<file path="src/rtl/button_conditioner.sv">
// Button front-end: 2-flop sync, debounce and press/release/move strobes per channel.
// Define BTN_AUTOREPEAT_EN to add hold-to-repeat strobes on move_pulse.
module button_conditioner #(
   parameter int N_BTN           = 4,
   parameter int CNT_W           = 20,
   parameter int DEBOUNCE_CYCLES = 500000,
   parameter int RPT_W           = 24,
   parameter int REPEAT_DELAY    = 15000000,
   parameter int REPEAT_PERIOD   = 5000000
) (
   input  logic             clk,
   input  logic             reset,
   input  logic [N_BTN-1:0] btn_n,
   input  logic             enable,
   output logic [N_BTN-1:0] level,
   output logic [N_BTN-1:0] press_pulse,
   output logic [N_BTN-1:0] release_pulse,
   output logic [N_BTN-1:0] move_pulse
);

   localparam logic [CNT_W-1:0] DB_LAST = CNT_W'(DEBOUNCE_CYCLES - 1);

   if (DEBOUNCE_CYCLES < 1 || DEBOUNCE_CYCLES >= (64'd1 << CNT_W) ||
       REPEAT_DELAY < 1 || REPEAT_PERIOD < 1 || RPT_W < 1) begin : g_param_check
      $error("button_conditioner: illegal parameter value");
   end

`ifdef BTN_AUTOREPEAT_EN
   localparam logic [RPT_W-1:0] RD_LAST = RPT_W'(REPEAT_DELAY - 1);
   localparam logic [RPT_W-1:0] RP_LAST = RPT_W'(REPEAT_PERIOD - 1);
   typedef enum logic [1:0] {ST_IDLE, ST_DELAY, ST_REPEAT} rpt_state_t;
`endif

   logic [N_BTN-1:0] r_sync_p0;
   logic [N_BTN-1:0] r_sync_p1;
   logic [N_BTN-1:0] w_s;

   // Stage p0/p1: synchroniser kept in raw active-low polarity, so reset means released
   always_ff @(posedge clk or negedge reset) begin
      if (!reset) begin
         r_sync_p0 <= '1;
         r_sync_p1 <= '1;
      end else begin
         r_sync_p0 <= btn_n;
         r_sync_p1 <= r_sync_p0;
      end
   end

   assign w_s = ~r_sync_p1;

   for (genvar g = 0; g < N_BTN; g++) begin : g_ch
      logic [CNT_W-1:0] r_cnt;
      logic             r_lvl;
      logic             r_prs;
      logic             r_rel;
      logic             r_mov;
      logic             w_accept;
      logic             w_rise;
      logic             w_fall;
      logic             w_rpt;

      assign w_accept = (w_s[g] != r_lvl) && (r_cnt == DB_LAST);
      assign w_rise   = w_accept & w_s[g];
      assign w_fall   = w_accept & ~w_s[g];

      // Stage p2: debounce counter, level and registered strobes
      always_ff @(posedge clk or negedge reset) begin
         if (!reset) begin
            r_cnt <= '0;
            r_lvl <= 1'b0;
            r_prs <= 1'b0;
            r_rel <= 1'b0;
            r_mov <= 1'b0;
         end else begin
            if (w_s[g] == r_lvl) begin
               r_cnt <= '0;
            end else if (w_accept) begin
               r_lvl <= w_s[g];
               r_cnt <= '0;
            end else begin
               r_cnt <= r_cnt + CNT_W'(1);
            end
            r_prs <= w_rise & enable;
            r_rel <= w_fall & enable;
            r_mov <= (w_rise & enable) | w_rpt;
         end
      end

`ifdef BTN_AUTOREPEAT_EN
      rpt_state_t       r_state;
      rpt_state_t       w_state_nxt;
      logic [RPT_W-1:0] r_rcnt;
      logic [RPT_W-1:0] w_rcnt_nxt;

      always_ff @(posedge clk or negedge reset) begin
         if (!reset) begin
            r_state <= ST_IDLE;
            r_rcnt  <= '0;
         end else begin
            r_state <= w_state_nxt;
            r_rcnt  <= w_rcnt_nxt;
         end
      end

      // A release accepted on the same edge as a due repeat suppresses the repeat
      always_comb begin
         w_state_nxt = r_state;
         w_rcnt_nxt  = r_rcnt;
         w_rpt       = 1'b0;
         if (!enable) begin
            w_state_nxt = ST_IDLE;
            w_rcnt_nxt  = '0;
         end else begin
            case (r_state)
               ST_IDLE: begin
                  if (w_rise) begin
                     w_state_nxt = ST_DELAY;
                     w_rcnt_nxt  = '0;
                  end
               end
               ST_DELAY: begin
                  if (!r_lvl || w_fall) begin
                     w_state_nxt = ST_IDLE;
                     w_rcnt_nxt  = '0;
                  end else if (r_rcnt == RD_LAST) begin
                     w_rpt       = 1'b1;
                     w_state_nxt = ST_REPEAT;
                     w_rcnt_nxt  = '0;
                  end else begin
                     w_rcnt_nxt  = r_rcnt + RPT_W'(1);
                  end
               end
               ST_REPEAT: begin
                  if (!r_lvl || w_fall) begin
                     w_state_nxt = ST_IDLE;
                     w_rcnt_nxt  = '0;
                  end else if (r_rcnt == RP_LAST) begin
                     w_rpt       = 1'b1;
                     w_rcnt_nxt  = '0;
                  end else begin
                     w_rcnt_nxt  = r_rcnt + RPT_W'(1);
                  end
               end
               default: begin
                  w_state_nxt = ST_IDLE;
                  w_rcnt_nxt  = '0;
               end
            endcase
         end
      end
`else
      assign w_rpt = 1'b0;
`endif

      assign level[g]         = r_lvl;
      assign press_pulse[g]   = r_prs;
      assign release_pulse[g] = r_rel;
      assign move_pulse[g]    = r_mov;
   end

endmodule

</file>
<file path="config.mk">
export PLATFORM = asap7
export DESIGN_NAME = button_conditioner
export DESIGN_NICKNAME = d
export VERILOG_FILES = /design/src/rtl/button_conditioner.sv
export SDC_FILE = /design/constraint.sdc
export NUM_CORES = 1
export LEC_CHECK = 0
export BUFFER_PORTS_ARGS = -buffer_cell BUFx4_ASAP7_75t_R
export CORE_MARGIN = 2.5
export CORE_UTILIZATION = 62
export CORNER = TC
export DETAILED_ROUTE_END_ITERATION = 7
export PLACE_DENSITY = 0.8
export SETUP_SLACK_MARGIN = 20.0
export SKIP_CTS_REPAIR_TIMING = 1
export SLEW_MARGIN = 0
export SYNTH_ARGS = -nofsm -noshare
export SYNTH_HDL_FRONTEND = slang
export SYNTH_SLANG_ARGS = --single-unit
</file>
<file path="constraint.sdc">
# times in ps, capacitances in fF
create_clock -name clk -period 380 [get_ports clk]
set_input_delay 38 -clock clk [delete_from_list [all_inputs] [get_ports clk]]
set_output_delay 38 -clock clk [all_outputs]
set_load 2 [all_outputs]
</file>
==> results_dict.tcl, run 1 <==
set metrics [dict create \
    fmax_ghz 3.24 \
    dp_cells 658 \
    numCtsBuffers 9 \
    ys.flop_type "DFFASRHQNx1" \
    die-width_um 16.0 \
    io_buffers 22 \
    post-route-util_pct 73.0 \
    clkSlewWorstSetupHoldPaths_ps 28 \
    cts_root_buf "BUFx4" \
    synth_seq_cells 100 \
    final_cell_mix "DFFASRHQNx1, TIEHIx1, INVx1, AND3x1, NAND2x1" \
    switching_share_pct 33.2 \
    period_share_pct 81.1 \
    clkSinkCount 100 \
    cts_tree "done" \
    core_area_um2 115 \
    hold_viol_final 0 \
    peakVddDrop_mv 3.03 \
    slew-limit-headroom_pct 43.1 \
    postPlaceCellArea_um2 81.7 \
    yosysSeqAreaShare_pct 50.7 \
    synthCells 485 \
    start_kind "flop" \
    drt_iter0_markers 131 \
    clk_latency_ps 66 \
    p_int_uw 251 \
    power_frac_seq_pct 49.9 \
    clkPwrFrac_pct 41.5 \
    crit_family "simple AND/OR/NAND/NOR gates" \
    worstPathArrival_ps 357 \
    wl_per_cell_um 1.80 \
    setup-tns-final_ps 0 \
    dieArea_um2 255 \
    grtUsageTotal_pct 5.65 \
    path_max_fanout 10 \
    top_usage_layer "M2" \
    nets 608 \
    syn_to_final_growth_pct 12.2 \
    endpoint_kind "flop" \
    final_area_um2 83.9 \
    hpwlAfterDp_um 865 \
    place_congestion 0.493 \
    first_pass_iters 4 \
    cts_htree_levels 3 \
    fin_cells 682 \
    start_util_pct 65.1 \
    vias 4774 \
    fp.dieH_um 16.0 \
    timing.critical_path.buf_inv 0 \
    min-delay-path-class "primary input to asynchronous set/reset pin" \
    remaining_drc_errors 0 \
    worst_slack_ps 71.8 \
    clk_path_buf_depth 2 \
    rsz0062_at_grt "false" \
    syn_area_per_cell_um2 0.154 \
    grt_pass1_wl_um 1990 \
    grt_start_max_net_pins 68 \
    ios 23 \
    grt_pass1_vias 4218 \
    grt_use_m3_pct 11.1 \
    ant_nets 0 \
    n_antenna_cell 0 \
    final_max_slew_viol_count 0 \
    p_sw_uw 125 \
    yosysUniqueCellTypes 27 \
    p_per_area_nw_per_um2 4490 \
    post-route-min-period_ps 308 \
    grt_overflow_total 0 \
    placementRows 39 \
    fin_skew_ps 4.99 \
    p_comb_share_pct 8.6 \
    netlist_area_um2 74.8 \
    outcome "finished clean" \
    yosysWarnings 1 \
    use_m2_pct 13.1 \
    critPathKind "flop to flop" \
    drive_above_1_share_pct 22.8 \
    place_ws_ps 73.7 \
    crit_path_cell_trace "OR5x1, OR4x1, XOR2x2, AND2x2" \
    worst_pin_slew_ps 182 \
    setup_viol 0 \
    required_ps 428 \
    async_flop_share_pct 100 \
    power.static_leakage_nw 55.4 \
    p_total_uw 377 \
    maxCapViolCount 0 \
    grtUsagem4_pct 2.43 \
    via_per_inst 7.00 \
    whs_ps 7.79 \
    slowest_stage "OR5x1" \
    drt_wl_total_um 1230 \
    slowest_delay_ps 82 \
]
power by group through the flow:
stage	clock network [mW]	registers [mW]	logic [mW]
floorplan	0	0.193	0.0209
global placement	0	0.194	0.0300
detailed placement	0	0.194	0.0302
CTS	0.159	0.188	0.0303
global route	0.169	0.188	0.0347
finish	0.156	0.188	0.0324
flip-flops by register name (all words and copies together), names as in the netlist:
| name | count |
|---|---|
| r_sync_p1 | 4 |
| r_sync_p0 | 4 |
| g_ch.r_rel | 4 |
| g_ch.r_mov | 4 |
| g_ch.r_cnt | 80 |
| g_ch.r_lvl | 4 |
worst paths after layout:
kind                                                  from                     endpoint  slack (ps)  cells past startpoint
worst min register to register      r_sync_p0[2]$_DFF_PN1_       r_sync_p1[2]$_DFF_PN1_          44                      1
min in group clk                                  btn_n[1]       r_sync_p0[1]$_DFF_PN1_          11                      3
worst max register to register  g_ch[2].r_cnt[0]$_DFF_PN0_  g_ch[2].r_cnt[15]$_DFF_PN0_          72                      4
worst min-delay path                                 reset   g_ch[2].r_cnt[9]$_DFF_PN0_           8                      2
max in group asynchronous                            reset   g_ch[2].r_cnt[7]$_DFF_PN0_         231                      3
worst max-delay path            g_ch[2].r_cnt[0]$_DFF_PN0_  g_ch[2].r_cnt[15]$_DFF_PN0_          72                      4
metal layers:
layer	part of all wire [%]	vias up	wire length [um]
M4	9.8	20	120
M3	51	250	626
M6	0	0	0
M7	0	-	0
M1	-	1805	-
M2	38	2699	465
M5	1.1	0	13
cell usage after synthesis (6+ instances only):
library cell / instances / area share [%]
NOR2x1: 9 / 1.1
NAND2x1: 38 / 4.4
BUFx2: 25 / 2.4
NOR3x1: 7 / 1.5
OR4x1: 23 / 3.1
DFFASRHQNx1: 100 / 51
AND2x2: 22 / 2.6
AND3x1: 48 / 5.6
OR2x2: 18 / 2.1
OR3x1: 34 / 4.0
AO21x1: 8 / 0.94
OA21x2: 10 / 1.4
OR5x1: 14 / 2.2
OAI21x1: 22 / 3.4
INVx1: 48 / 2.8
AND4x1: 6 / 0.82
AND5x1: 7 / 1.1
OA211x2: 11 / 1.7
AO31x2: 6 / 1.9
XNOR2x2: 7 / 1.5
XOR2x2: 13 / 2.8
cell type report:
class,count,area [um2]
sequential,100,37.9
multi-input combinational,309,32.7
fill,598,31.0
tie,100,4.37
timing repair buffer,33,3.06
tap,78,2.27
inverter,48,2.10
clock buffer,10,1.12
clock inverter,4,0.306
logic make-up after synthesis:
logic type	Yosys count	synth area share, %
AO/OA/AOI/OAI	62	10.6
XOR/XNOR	20	4.29
buffers and inverters	75	5.48
flip-flops	100	50.7
other	1	0.0585
AND/OR/NAND/NOR	227	28.9
(Power assumes the default switching activity.)
==> run 2, diff against run 1 <==
--- a/config.mk
+++ b/config.mk
@@ -7,10 +7,10 @@
 export LEC_CHECK = 0
 export BUFFER_PORTS_ARGS = -buffer_cell BUFx4_ASAP7_75t_R
 export CORE_MARGIN = 2.5
-export CORE_UTILIZATION = 62
+export CORE_UTILIZATION = 56
 export CORNER = TC
 export DETAILED_ROUTE_END_ITERATION = 7
-export PLACE_DENSITY = 0.8
+export PLACE_DENSITY = 0.76
 export SETUP_SLACK_MARGIN = 20.0
 export SKIP_CTS_REPAIR_TIMING = 1
 export SLEW_MARGIN = 0
==> constraint.sdc (replaced) <==
# times in ps, capacitances in fF
create_clock -name clk -period 250 [get_ports clk]
set_input_delay 25 -clock clk [delete_from_list [all_inputs] [get_ports clk]]
set_output_delay 25 -clock clk [all_outputs]
set_load 2 [all_outputs]
==> run 2 against run 1 <==
Net effect: combinational power up 120%; die area up 7.3%; the flow now finishes with violations (negative setup slack); wire length up 11%; register-to-register slack worse by 85 ps; global-route usage up 0.17 points; count of clock-buffer cells in the layout up 4; critical path type unchanged; core utilization up 0.60 points; clock skew down 0.53 ps; hold slack better by 6.0 ps; non-clock buffer count up 120.
==> results_dict.tcl, run 2 (synthesized netlist as in run 1, its figures left out) <==
set metrics [dict create \
    outcome "finished, violations left" \
    violations "negative setup slack" \
    die-width_um 16.6 \
    peakVddDrop_mv 3.31 \
    vias 5291 \
    ff2ff_path_depth 4 \
    final_max_slew_viol_count 0 \
    final_cell_mix "DFFASRHQNx1, TIEHIx1, BUFx3" \
    grt_overflow_total 0 \
    n_antenna_cell 0 \
    grt_start_max_net_pins 51 \
    required_ps 301 \
    clkSlewWorstSetupHoldPaths_ps 28 \
    slew-limit-headroom_pct 62.5 \
    start_util_pct 57.3 \
    dieArea_um2 274 \
    io_buffers 22 \
    grt_pass1_wl_um 2170 \
    fin_skew_ps 4.46 \
    endpoint_kind "flop" \
    placementRows 42 \
    grt_pass1_vias 4739 \
    nets 728 \
    grtUsageTotal_pct 5.82 \
    reg2reg_to "g_ch[2].r_cnt[15]$_DFF_PN0_" \
    crit_start "g_ch[2].r_cnt[0]$_DFF_PN0_" \
    place_congestion 0.511 \
    p_per_area_nw_per_um2 6670 \
    worstPathArrival_ps 314 \
    first_pass_iters 4 \
    reg2reg_from "g_ch[2].r_cnt[0]$_DFF_PN0_" \
    core_area_um2 130 \
    fp.dieH_um 16.6 \
    worst_slack_ps -13.2 \
    wl_per_cell_um 1.68 \
    clk_path_buf_depth 2 \
    ios 23 \
    drt_wl_total_um 1360 \
    regMostFlops "g_ch.r_cnt" \
    largest_register_ffs 80 \
    crit_path_end "g_ch[2].r_cnt[15]$_DFF_PN0_" \
    setup_viol 15 \
    hold_viol_final 0 \
    clkSinkCount 100 \
    ant_nets 0 \
    start_kind "flop" \
    cts_htree_levels 3 \
    hpwlAfterDp_um 1000 \
    fmax_ghz 3.80 \
    cts_root_buf "BUFx4" \
    syn_to_final_growth_pct 28.4 \
    path_max_fanout 6 \
    period_share_pct 105 \
    min-delay-path-class "primary input to flop" \
    drive_above_1_share_pct 37.1 \
    cts_tree "done" \
    reg2reg_slack_ps -13 \
    via_per_inst 6.53 \
    drt_iter0_markers 171 \
    clk_latency_ps 67 \
    maxCapViolCount 0 \
    nFillCells 601 \
    worst_pin_slew_ps 120 \
    place_ws_ps -11.9 \
    critPathKind "flop to flop" \
    rsz0062_at_grt "true" \
    post-route-min-period_ps 263 \
    remaining_drc_errors 0 \
    numCtsBuffers 9 \
    setup-tns-final_ps -50.8 \
    power.static_leakage_nw 80.2 \
]
-- run 2: final cells by class --
class,count,area (um2),share of cell area [%]
clock buffers,14,1.78,1.85
clock inverters,2,0.146,0.152
inverters,48,2.13,2.22
multi-input cells,309,33.1,34.4
flip-flops and latches,100,37.9,39.5
well taps,84,2.45,2.55
tie cells,100,4.37,4.55
repair buffers,153,14.2,14.8
-- run 2: power breakdown --
part | total [mW] | switching, mW | leakage [nW] | internal (mW)
Sequential | 0.281 | 0.00425 | 14.5 | 0.277
Clock | 0.288 | 0.152 | 2.46 | 0.136
Combinational | 0.0723 | 0.0408 | 63.2 | 0.0314
Total | 0.641 | 0.197 | 80.2 | 0.444
-- run 2: routing by layer --
layer / GRT usage, % / routed length [um] / up-vias
M7: 0 / 0 / -
M6: 0 / 0 / 0
M5: 1.20 / 18 / 0
M4: 1.83 / 124 / 20
M3: 12.0 / 713 / 286
M2: 13.1 / 508 / 2939
M1: - / - / 2046
-- run 2: worst max-delay path: stages, from the launching register on --
cell,delay (ps)
DFFASRHQNx1,64
OR5x1,66
OR4x2,59
XOR2x2,38
AND2x2,19
-- run 2: worst min-delay path by stage --
stage / start / to / slack [ps] / cells past startpoint
6_report: btn_n[0] / r_sync_p0[0]$_DFF_PN1_ / 14 / 4
4_1_cts: btn_n[2] / r_sync_p0[2]$_DFF_PN1_ / -40 / 1
3_5_place_dp: btn_n[3] / r_sync_p0[3]$_DFF_PN1_ / 38 / 1
3_3_place_gp: btn_n[2] / r_sync_p0[2]$_DFF_PN1_ / 38 / 1
2_1_floorplan: reset / r_sync_p0[0]$_DFF_PN1_ / -2 / 0
5_1_grt: btn_n[0] / r_sync_p0[0]$_DFF_PN1_ / 9 / 4
-- run 2: stage by stage --
| stage | total power [mW] | hold slack [ps] | cell area [um2] | std cells | utilization (%) |
|---|---|---|---|---|---|
| detailed placement | 0.352 | 37.6 | 90.3 | 753 | 69.2 |
| CTS | 0.634 | -39.9 | 92.2 | 769 | 70.7 |
| global placement | 0.351 | 37.6 | 90.3 | 753 | 69.2 |
| global route | 0.663 | 8.88 | 96.0 | 810 | 73.6 |
| floorplan | 0.325 | -1.67 | 79.5 | 584 | - |
| finish | 0.641 | 13.8 | 96.0 | 810 | 73.6 |
==> run 3, diff against run 2 <==
--- a/config.mk
+++ b/config.mk
@@ -6,6 +6,7 @@
 export NUM_CORES = 1
 export LEC_CHECK = 0
 export BUFFER_PORTS_ARGS = -buffer_cell BUFx4_ASAP7_75t_R
+export CORE_ASPECT_RATIO = 1.75
 export CORE_MARGIN = 2.5
 export CORE_UTILIZATION = 56
 export CORNER = TC
==> run 3 against run 2 <==
Net effect: the run still ends with negative setup slack unresolved; worst setup slack worse by 0.22 ps; core utilization up 1.6 points; via count up 1.8%; non-clock buffer count up 5; cell area up 1.1%; fmax about the same; critical path type unchanged.
==> results_dict.tcl, run 3 (synthesized netlist as in run 1, its figures left out) <==
set metrics [dict create \
    wl_m2_um 477 \
    io_buffers 22 \
    crit_path_cell_trace "OR5x1, BUFx6f, NOR3x2, AND4x1, OA211x2" \
    worst_slack_ps -13.5 \
    multi_input_area_um2 33.3 \
    worstPathArrival_ps 312 \
    start_kind "flop" \
    whs_ps 2.50 \
    hpwlAfterDp_um 1080 \
    setup_viol 23 \
    remaining_drc_errors 0 \
    wl_m4_um 100 \
    fin_cells 841 \
    final_cell_mix "BUFx3, DFFASRHQNx1, TIEHIx1" \
    drive_above_1_share_pct 37.5 \
    post-route-util_pct 75.2 \
    wl_per_cell_um 1.71 \
    largest_register_ffs 80 \
    violations "negative setup slack" \
    drt_wl_total_um 1440 \
    clkSinkCount 100 \
    place_congestion 0.557 \
    drt_iter0_markers 93 \
    power.static_leakage_nw 80.0 \
    die-width_um 13.7 \
    worst_pin_slew_ps 160 \
    cts_root_buf "BUFx4" \
    fin_skew_ps 6.64 \
    placementRows 55 \
    outcome "finished, violations left" \
    cts_tree "done" \
    p_per_area_nw_per_um2 6590 \
    endpoint_kind "flop" \
    nFillCells 636 \
    period_share_pct 105 \
    core_area_um2 129 \
    syn_to_final_growth_pct 29.8 \
    clk_path_buf_depth 2 \
    final_common_cell "BUFx3" \
    nets 733 \
    n_antenna_cell 0 \
    numCtsBuffers 9 \
    regMostFlops "g_ch.r_cnt" \
    grt_pass1_wl_um 2300 \
    post-route-min-period_ps 263 \
    ant_nets 0 \
    grt_overflow_total 0 \
    vias 5388 \
    dieArea_um2 279 \
    final_max_slew_viol_count 0 \
    required_ps 299 \
    rsz0062_at_grt "true" \
    min-delay-path-class "primary input to flop" \
    first_pass_iters 4 \
    ff_latch_area_um2 37.9 \
    grt_start_max_net_pins 57 \
    start_util_pct 57.9 \
    slowest_stage "DFFASRHQNx1" \
    fp.dieH_um 20.3 \
    slowest_delay_ps 67 \
    cts_htree_levels 3 \
    grt_pass1_vias 5056 \
    dp_cells 782 \
    path_max_fanout 9 \
    clk_latency_ps 68 \
    maxCapViolCount 0 \
    fmax_ghz 3.80 \
    critPathKind "flop to flop" \
    wl_m3_um 836 \
    ios 23 \
    clkSlewWorstSetupHoldPaths_ps 31 \
    peakVddDrop_mv 2.91 \
    via_per_inst 6.41 \
    grtUsageTotal_pct 6.05 \
    slew-limit-headroom_pct 50.1 \
    hold_viol_final 0 \
]
run 3: changes by cell type in the layout (fill, tap and decap cells not counted), sizes merged:
| cell | change |
|---|---|
| BUF | +5 |
run 3: layout make-up:
class,instances,area share [%]
multi-input cells,309,34.3
clock buffers,14,1.77
flip-flops and latches,100,39.0
well taps,110,3.30
inverters,48,2.19
repair buffers,158,14.7
tie cells,100,4.51
clock inverters,2,0.180
run 3: per-stage QoR:
| stage | cell area (um2) | setup TNS [ps] | worst slack [ps] | power (mW) |
|---|---|---|---|---|
| floorplan | 79.5 | -258 | -26.1 | 0.325 |
| global placement | 91.2 | -17.7 | -4.20 | 0.350 |
| detailed placement | 91.2 | -78.0 | -9.21 | 0.352 |
| CTS | 93.1 | -152 | -13.3 | 0.628 |
| global route | 97.1 | -272 | -17.4 | 0.658 |
| finish | 97.1 | -154 | -13.5 | 0.640 |
run 3: final timing paths:
check                                           start                          end  slack, ps  cells after the start
max                        g_ch[1].r_cnt[3]$_DFF_PN0_  g_ch[1].r_cnt[15]$_DFF_PN0_        -13                      5
min                                            enable      g_ch[0].r_mov$_DFF_PN0_          2                      3
max reg2reg                g_ch[1].r_cnt[3]$_DFF_PN0_  g_ch[1].r_cnt[15]$_DFF_PN0_        -13                      5
min reg2reg                    r_sync_p0[3]$_DFF_PN1_       r_sync_p1[3]$_DFF_PN1_         44                      1
max in group asynchronous                       reset    g_ch[3].r_lvl$_DFFE_PN0P_        145                      4
min in group asynchronous                       reset  g_ch[1].r_cnt[11]$_DFF_PN0_         10                      3
run 3: critical path, delay by kind of cell (launching register included):
family / cells / cell delay [ps]
buf+inv: 1 / 28
flops: 1 / 67
compound gates: 1 / 28
simple gates: 3 / 122
run 3: power breakdown:
| group | switching [mW] | internal [mW] | leakage (nW) | total (mW) |
|---|---|---|---|---|
| clock | 0.155 | 0.130 | 2.37 | 0.285 |
| combinational | 0.0414 | 0.0322 | 63.1 | 0.0737 |
| sequential | 0.00432 | 0.277 | 14.5 | 0.281 |
| total | 0.201 | 0.439 | 80.0 | 0.640 |
run 3: metal layers:
| layer | GRT usage [%] | up-vias | share of wire, % |
|---|---|---|---|
| M1 | - | 2056 | - |
| M2 | 11.9 | 3049 | 33 |
| M3 | 14.3 | 264 | 58 |
| M4 | 1.52 | 19 | 7.0 |
| M5 | 1.29 | 0 | 1.5 |
| M6 | 0 | 0 | 0 |
| M7 | 0 | - | 0 |
